$ cat src/rtl/gate_unit_arbiter_if.sv
// rtl/gate_unit_arbiter_if.sv - requester, gate-unit and result signals of the gate unit arbiter
// master: requesters plus the gate unit; slave: the arbiter itself.
interface gate_unit_arbiter_if;
  logic       iReq0;
  logic [2:0] iOp0;
  logic       iReq1;
  logic [2:0] iOp1;
  logic [7:0] iRes;
  logic       oA;
  logic       oB;
  logic       oC;
  logic       oGnt0;
  logic       oGnt1;
  logic [7:0] oRes;
  logic       oValid0;
  logic       oValid1;
  logic       oBusy;

  modport master (
    output iReq0, iOp0, iReq1, iOp1, iRes,
    input  oA, oB, oC, oGnt0, oGnt1, oRes, oValid0, oValid1, oBusy
  );

  modport slave (
    input  iReq0, iOp0, iReq1, iOp1, iRes,
    output oA, oB, oC, oGnt0, oGnt1, oRes, oValid0, oValid1, oBusy
  );
endinterface

$ cat src/rtl/gate_unit_arbiter.sv
// rtl/gate_unit_arbiter.sv - round-robin arbiter sharing one 3-input gate unit between two requesters
// Operands are held for HOLD_CYCLES before the gate result is captured and handed back.
module gate_unit_arbiter #(
  parameter int HOLD_CYCLES = 1
) (
  input  logic          iClk,
  input  logic          iRst,
  gate_unit_arbiter_if.slave bus
);

  typedef enum logic [1:0] {
    IDLE = 2'd0,
    HOLD = 2'd1,
    DONE = 2'd2
  } state_t;

  localparam logic [3:0] LP_HOLD_LOAD = 4'(HOLD_CYCLES - 1);

  state_t     r_state;
  logic [3:0] r_cnt;
  logic       r_ptr;
  logic       r_winner;
  logic       r_a;
  logic       r_b;
  logic       r_c;
  logic [7:0] r_res;
  logic       r_gnt0;
  logic       r_gnt1;
  logic       r_valid0;
  logic       r_valid1;
  logic       r_busy;

  logic       w_any_req;
  logic       w_pick;
  logic [2:0] w_op;

  // Only a tie consults the pointer; a lone request always wins.
  always_comb begin
    w_any_req = bus.iReq0 | bus.iReq1;
    w_pick    = (bus.iReq0 & bus.iReq1) ? r_ptr : bus.iReq1;
    w_op      = w_pick ? bus.iOp1 : bus.iOp0;
  end

  always_ff @(posedge iClk) begin
    if (iRst) begin
      r_state  <= IDLE;
      r_cnt    <= 4'd0;
      r_ptr    <= 1'b0;
      r_winner <= 1'b0;
      r_a      <= 1'b0;
      r_b      <= 1'b0;
      r_c      <= 1'b0;
      r_res    <= 8'h00;
      r_gnt0   <= 1'b0;
      r_gnt1   <= 1'b0;
      r_valid0 <= 1'b0;
      r_valid1 <= 1'b0;
      r_busy   <= 1'b0;
    end else begin
      case (r_state)
        IDLE: begin
          if (w_any_req) begin
            r_winner          <= w_pick;
            {r_a, r_b, r_c}   <= w_op;
            r_cnt             <= LP_HOLD_LOAD;
            r_gnt0            <= ~w_pick;
            r_gnt1            <= w_pick;
            r_busy            <= 1'b1;
            r_state           <= HOLD;
          end
        end
        HOLD: begin
          if (r_cnt == 4'd0) begin
            r_res    <= bus.iRes;
            r_valid0 <= ~r_winner;
            r_valid1 <= r_winner;
            r_state  <= DONE;
          end else begin
            r_cnt <= r_cnt - 4'd1;
          end
        end
        DONE: begin
          r_gnt0   <= 1'b0;
          r_gnt1   <= 1'b0;
          r_valid0 <= 1'b0;
          r_valid1 <= 1'b0;
          r_busy   <= 1'b0;
          r_ptr    <= ~r_winner;
          r_state  <= IDLE;
        end
        default: begin
          r_gnt0   <= 1'b0;
          r_gnt1   <= 1'b0;
          r_valid0 <= 1'b0;
          r_valid1 <= 1'b0;
          r_busy   <= 1'b0;
          r_state  <= IDLE;
        end
      endcase
    end
  end

  assign bus.oA      = r_a;
  assign bus.oB      = r_b;
  assign bus.oC      = r_c;
  assign bus.oGnt0   = r_gnt0;
  assign bus.oGnt1   = r_gnt1;
  assign bus.oRes    = r_res;
  assign bus.oValid0 = r_valid0;
  assign bus.oValid1 = r_valid1;
  assign bus.oBusy   = r_busy;

endmodule

$ cat src/flat_wrapper.sv
// flat-port wrapper written by rule: the top's interface ports become plain ports
module gate_unit_arbiter_flat 
#(
  parameter int HOLD_CYCLES = 1
)
  (iClk, iRst, bus_iReq0, bus_iOp0, bus_iReq1, bus_iOp1, bus_iRes, bus_oA, bus_oB, bus_oC, bus_oGnt0, bus_oGnt1, bus_oRes, bus_oValid0, bus_oValid1, bus_oBusy);
  gate_unit_arbiter_if bus_i ();
  input  logic iClk;
  input  logic iRst;
  input wire logic [$bits(bus_i.iReq0)-1:0] bus_iReq0;
  input wire logic [$bits(bus_i.iOp0)-1:0] bus_iOp0;
  input wire logic [$bits(bus_i.iReq1)-1:0] bus_iReq1;
  input wire logic [$bits(bus_i.iOp1)-1:0] bus_iOp1;
  input wire logic [$bits(bus_i.iRes)-1:0] bus_iRes;
  output wire logic [$bits(bus_i.oA)-1:0] bus_oA;
  output wire logic [$bits(bus_i.oB)-1:0] bus_oB;
  output wire logic [$bits(bus_i.oC)-1:0] bus_oC;
  output wire logic [$bits(bus_i.oGnt0)-1:0] bus_oGnt0;
  output wire logic [$bits(bus_i.oGnt1)-1:0] bus_oGnt1;
  output wire logic [$bits(bus_i.oRes)-1:0] bus_oRes;
  output wire logic [$bits(bus_i.oValid0)-1:0] bus_oValid0;
  output wire logic [$bits(bus_i.oValid1)-1:0] bus_oValid1;
  output wire logic [$bits(bus_i.oBusy)-1:0] bus_oBusy;
  assign bus_i.iReq0 = bus_iReq0;
  assign bus_i.iOp0 = bus_iOp0;
  assign bus_i.iReq1 = bus_iReq1;
  assign bus_i.iOp1 = bus_iOp1;
  assign bus_i.iRes = bus_iRes;
  assign bus_oA = bus_i.oA;
  assign bus_oB = bus_i.oB;
  assign bus_oC = bus_i.oC;
  assign bus_oGnt0 = bus_i.oGnt0;
  assign bus_oGnt1 = bus_i.oGnt1;
  assign bus_oRes = bus_i.oRes;
  assign bus_oValid0 = bus_i.oValid0;
  assign bus_oValid1 = bus_i.oValid1;
  assign bus_oBusy = bus_i.oBusy;
  gate_unit_arbiter #(.HOLD_CYCLES(HOLD_CYCLES)) u_core (.iClk(iClk), .iRst(iRst), .bus(bus_i));
endmodule
$ cat config.mk
export PLATFORM = asap7
export DESIGN_NAME = gate_unit_arbiter_flat
export DESIGN_NICKNAME = d
export VERILOG_FILES = /design/src/rtl/gate_unit_arbiter_if.sv /design/src/rtl/gate_unit_arbiter.sv /design/src/flat_wrapper.sv
export SDC_FILE = /design/constraint.sdc
export NUM_CORES = 1
export LEC_CHECK = 0
export ABC_AREA = 1
export CAP_MARGIN = 15
export CORE_MARGIN = 1.2
export CORE_UTILIZATION = 61
export CORNER = BC
export DETAILED_ROUTE_END_ITERATION = 12
export DONT_BUFFER_PORTS = 1
export GPL_TIMING_DRIVEN = 0
export MAX_ROUTING_LAYER = M5
export PLACE_DENSITY = 0.85
export SLEW_MARGIN = 20
export SYNTH_ARGS = -nofsm -noshare
export SYNTH_HDL_FRONTEND = slang
export SYNTH_SLANG_ARGS = --single-unit
$ cat constraint.sdc
# times in ps, capacitances in fF
create_clock -name iClk -period 170 [get_ports iClk]
set_input_delay 17 -clock iClk [delete_from_list [all_inputs] [get_ports iClk]]
set_output_delay 17 -clock iClk [all_outputs]
set_load 5 [all_outputs]
# --- Word level (Yosys, flattened, before mapping) ---
# Index checks and enable logic that the tools add are counted.
totals:
  in_bits: 18
  regBits: 24
op_classes:
  muxes: 18
  n_eq_ne: 5
  add_sub_neg: 1
  n_reduce_logical: 9
  bitwise_logic: 6
ops:
  columns: ["operator", "n"]
  rows:
  - ["one-hot mux 1 bit (2 select lines)", 5]
  - ["AND reduction 2 bit", 5]
  - ["two-way mux 4 bit", 2]
  - ["one-hot mux 4 bit (2 select lines)", 1]
  - ["two-way mux 1 bit", 6]
  - ["zero test 4 bit", 1]
  - ["two-way mux 2 bit", 2]
  - ["!= test 2 x 1 -> 1 bit (second input constant)", 2]
  - ["inverter 1 bit", 4]
  - ["one-hot mux 2 bit (2 select lines)", 1]
  - ["subtractor 4 x 1 -> 4 bit (second input constant)", 1]
  - ["two-way mux 3 bit", 1]
  - ["AND reduction 3 bit", 1]
  - ["equality test 2 x 1 -> 1 bit (second input constant)", 1]
  - ["equality test 2 bit (second input constant)", 1]
  - ["zero test 2 bit", 1]
  - ["!= test 2 bit (second input constant)", 1]
  - ["nonzero test 2 bit", 1]
  - ["bitwise AND 1 bit", 1]
  - ["OR 1 bit", 1]

# --- Depth between registers and ports, before layout ---
logic_depth:
  ltp_word: 5
  depth_mapped: 7
  depth_no_buf: 6

# --- Worst setup path before layout ---
# No wires, ideal clock.
synth_path:
  path_kind: "register to register"
  start: "register u_core.r_cnt[1]"
  end: "register u_core.r_valid1 (netlist: u_core.bus.oValid1)"
  synth_period_minus_slack_ps: 161.0
  slack_ps: 9.0
  arrival_ps: 147.1
  stages_incl_launch_ff: 7
  cell_sequence: "DFFHQNx1 -> NAND2x2 -> NOR2x2 -> NAND2x2 -> BUFx12f -> NAND2x2 -> AOI21x1"
synth_between:
  elab_chain_cells: 3
synth_lines:
  columns: ["item", "line_no", "rtl"]
  rows:
  - ["start, declared", "gate_unit_arbiter.sv:20", "logic [3:0] r_cnt;"]
  - ["start signal, assigned", "gate_unit_arbiter.sv:79", "r_cnt <= r_cnt - 4'd1;"]
  - ["zero test 4 bit", "gate_unit_arbiter.sv:73", "if (r_cnt == 4'd0) begin"]
  - ["!= test 2 x 1 -> 1 bit (no source line)", null, null]
  - ["AND reduction 2 bit (no source line)", null, null]
  - ["end signal, assigned", "gate_unit_arbiter.sv:76", "r_valid1 <= r_winner;"]
  - ["end, declared", "gate_unit_arbiter.sv:30", "logic r_valid1;"]
# No other way between the ends.
# A chain may end at the register's enable or synchronous reset.

# --- Worst setup path in the final report ---
layout_path:
  start: "register u_core.r_cnt[1]"
  end: "register u_core.r_res[0] (netlist: u_core.bus.oRes[0])"
layout_between:
  elab_chain_cells: 2
layout_lines:
  columns: ["item", "line_no", "rtl"]
  rows:
  - ["zero test 4 bit", "gate_unit_arbiter.sv:73", null]
  - ["AND reduction 2 bit (no source line)", null, null]
  - ["end signal, assigned", "gate_unit_arbiter.sv:74", "r_res <= bus.iRes;"]
  - ["end, declared", "gate_unit_arbiter.sv:26", "logic [7:0] r_res;"]
# No other way between the ends.

==> results.toml <==
[clocking]
cts_tree = "built"
cts_made_buffers = 3
clkTransAtPathRegs_ps = 30
insertion_delay_ps = 36
h-tree-depth = 1
cts-root-to-sink-buffers = 2
sink_count = 24
clockRootBuffer = "BUFx2_ASAP7_75t_R"

[drt]
final_antenna_net_count = 0
drcViolationCount = 0
detail_route.wirelength_um = 299
drt_first_pass_iters = 2
m4WireLength_um = 21
wl_m3_um = 148
routedWlPerCell_um = 1.42
drt-vias-per-instance = 5.82
drt-initial-drc-count = 24
routed-via-count = 1223
dr.max_layer_used = "M5"
drt-m2-wl_um = 107

[floorplan]
core_region_area_um2 = 27.4
die-width_um = 7.83
initial_core_util_pct = 65.5
dieHeight_um = 7.83
floorplan.rows = 19
fp.dieArea_um2 = 61.3
io_pins = 34

[logic_synthesis]
synth.yosys.warnings = 1
synth.yosys.seq_area_share_pct = 38.9
syn_avg_cell_area_um2 = 0.130
mapped_nets = 156
syn_inst = 138
synthesis.area_um2 = 18.0
synth.distinct_cells = 22
ys_seq_elements = 24

[timing]
final_hold_viol_count = 0
grt_setup_unrepaired = "false"
setup_viol_count_final = 0
final.period_utilization_pct = 94.6
final.min_clock_period_ps = 161
fin_worst_skew_ps = 2.91
timing_worst_slew_pin_value_ps = 49.5
timing.final.max_slew_violations = 0
fin_tns_setup_ps = 0
final_critical_path_setup_slack_ps = 9.21
max-slew-margin-rel_pct = 84.5
clock.fmax_ghz = 6.22

[critical_path]
timing.critical_path.arrival_ps = 188
worst_setup_path_end_kind = "flop"
data_required_critical_path_ps = 197
critical_path.startpoint_type = "flop"
timing.setup.critical_path_class = "reg2reg"
critical_path_peak_fanout = 5

[final_layout]
num_antenna_cells = 0
area.growth.synth_to_final_pct = 21.3
post_route_cells_drive_above_1_share_pct = 33.1
area_of_all_placed_cells_without_fillers_um2 = 21.8
flip_flop_count_of_the_largest_register_after_layout = 8
final_nets = 191

[global_routing]
grt_first_pass_wirelength_um = 509
grt_max_degree = 14
groute.usage.overall_pct = 8.48
grt_overflow = 0
first_global_vias = 1218

[placed_design]
dp.final_hpwl_um = 227
place_area_um2 = 19.1
numPortBuffers = 0
post-place-ws_ps = -0.459
gp_routability_congestion = 0.488

[power_and_ir_drop]
p_leak_nw = 12.9
ir_drop_mv = 14.2
power-per-cell-area_nw_per_um2 = 27000

[flow_run]
number_of_maximum_capacitance_violations = 0

[worst_hold_path]
hp-class = "in2reg"

[outcome]
outcome = "complete, no violations"
==> routing by layer <==
layer  track usage (%)  up-vias
M1                   -      503
M2                13.6      638
M3                12.8       58
M4                2.07       24
M5                3.39        0
M6                   -        0
M7                   -        -
==> path summary, 6_finish.rpt <==
kind / cells past startpoint / from / to / slack [ps]
setup / recovery: 6 / u_core.r_cnt[1]$_SDFFE_PP0P_ / u_core.bus.oRes[0]$_SDFFE_PP0P_ / 9
hold / removal: 3 / bus_iReq0 / u_core.bus.oGnt0$_SDFFE_PP0P_ / 0.4
setup reg to reg: 6 / u_core.r_cnt[1]$_SDFFE_PP0P_ / u_core.bus.oRes[0]$_SDFFE_PP0P_ / 9
hold reg to reg: 1 / u_core.bus.oRes[1]$_SDFFE_PP0P_ / u_core.bus.oRes[1]$_SDFFE_PP0P_ / 37
==> worst max-delay path, cell delays in order (launching register included) <==
cell and delay, ps:
DFFHQNx2_ASAP7_75t_R 58, NAND2x2_ASAP7_75t_R 21, NOR2x2_ASAP7_75t_R 15, NAND2x2_ASAP7_75t_R 17
BUFx3_ASAP7_75t_R 19, OAI21x1_ASAP7_75t_R 8, AOI21x1_ASAP7_75t_R 11
==> placed cells by master, fill, tap and decap left out <==
cell type              n
AO21x1_ASAP7_75t_R     1
OR3x1_ASAP7_75t_R      2
BUFx6f_ASAP7_75t_R     3
AND3x1_ASAP7_75t_R     3
INVx2_ASAP7_75t_R      1
OR2x2_ASAP7_75t_R      2
AOI21x1_ASAP7_75t_R   25
BUFx3_ASAP7_75t_R      4
NOR2x2_ASAP7_75t_R     3
OA211x2_ASAP7_75t_R    2
INVx1_ASAP7_75t_R     25
BUFx12f_ASAP7_75t_R    1
OR2x4_ASAP7_75t_R      1
OAI21x1_ASAP7_75t_R   13
DFFHQNx1_ASAP7_75t_R  23
NAND2x1_ASAP7_75t_R   14
NAND3x1_ASAP7_75t_R    4
BUFx4f_ASAP7_75t_R     1
NAND2x2_ASAP7_75t_R    4
OA21x2_ASAP7_75t_R     2
DFFHQNx2_ASAP7_75t_R   1
INVx4_ASAP7_75t_R      1
AND2x2_ASAP7_75t_R     1
BUFx2_ASAP7_75t_R     30
NOR2x1_ASAP7_75t_R     5
==> cell usage after synthesis <==
master | number | area, um^2
NOR2x1_ASAP7_75t_R | 5 | 0.437
OR2x4_ASAP7_75t_R | 1 | 0.117
OA21x2_ASAP7_75t_R | 2 | 0.204
BUFx2_ASAP7_75t_R | 2 | 0.146
AO21x1_ASAP7_75t_R | 1 | 0.0875
AND3x1_ASAP7_75t_R | 3 | 0.262
AND2x2_ASAP7_75t_R | 1 | 0.0875
INVx1_ASAP7_75t_R | 25 | 1.09
DFFHQNx1_ASAP7_75t_R | 24 | 7.00
OA211x2_ASAP7_75t_R | 2 | 0.233
INVx4_ASAP7_75t_R | 1 | 0.0875
OR2x2_ASAP7_75t_R | 2 | 0.175
BUFx12f_ASAP7_75t_R | 1 | 0.262
NAND2x1_ASAP7_75t_R | 15 | 1.31
INVx2_ASAP7_75t_R | 1 | 0.0583
AOI21x1_ASAP7_75t_R | 25 | 2.92
BUFx6f_ASAP7_75t_R | 2 | 0.292
OAI21x1_ASAP7_75t_R | 13 | 1.52
OR3x1_ASAP7_75t_R | 2 | 0.175
NAND3x1_ASAP7_75t_R | 4 | 0.642
NAND2x2_ASAP7_75t_R | 3 | 0.437
NOR2x2_ASAP7_75t_R | 3 | 0.437
==> metrics by stage <==
step                      util, %  instances  hold WS [ps]  power, mW
after floorplan                 -        138          20.0      0.454
after global placement       69.6        176          20.5      0.464
after detailed placement     69.6        176          20.8      0.467
after CTS                    78.4        207         0.613      0.586
after global routing         79.5        210       -0.0283      0.607
final                        79.5        210         0.433      0.589
==> layout make-up <==
type                            count  area, um^2
Sequential cell                    24        7.01
Inverter                           27        1.24
Buffer                              5       0.700
Clock buffer                        4       0.335
Fill cell                         141        5.61
Multi-Input combinational cell     82        9.10
Tap cell                           38        1.11
Timing Repair Buffer               30        2.32
==> timing repair <==
item | 4_1_cts | 5_1_grt
pin swaps | 1 | 1
setup buffers | 2 | 3
endpoints found under the setup margin | 1 | 3
endpoints found under the hold margin | 20 | 0
gates cloned | 0 | 0
hold buffers | 25 | 0
gates resized for setup | 1 | 1
==> kinds of logic after synthesis <==
group	after synthesis	share of synthesized area (%)
buffers and inverters	32	10.8
and+or+nand+nor	39	22.7
AOI/OAI and AO/OA	43	27.6
DFF	24	38.9
==> where the power goes <==
part / internal (mW) / total, mW / switching [mW]
Sequential: 0.253 / 0.274 / 0.0206
Combinational: 0.0760 / 0.212 / 0.136
Clock: 0.0383 / 0.103 / 0.0646
Total: 0.368 / 0.589 / 0.221
(Power assumes the default switching activity.)
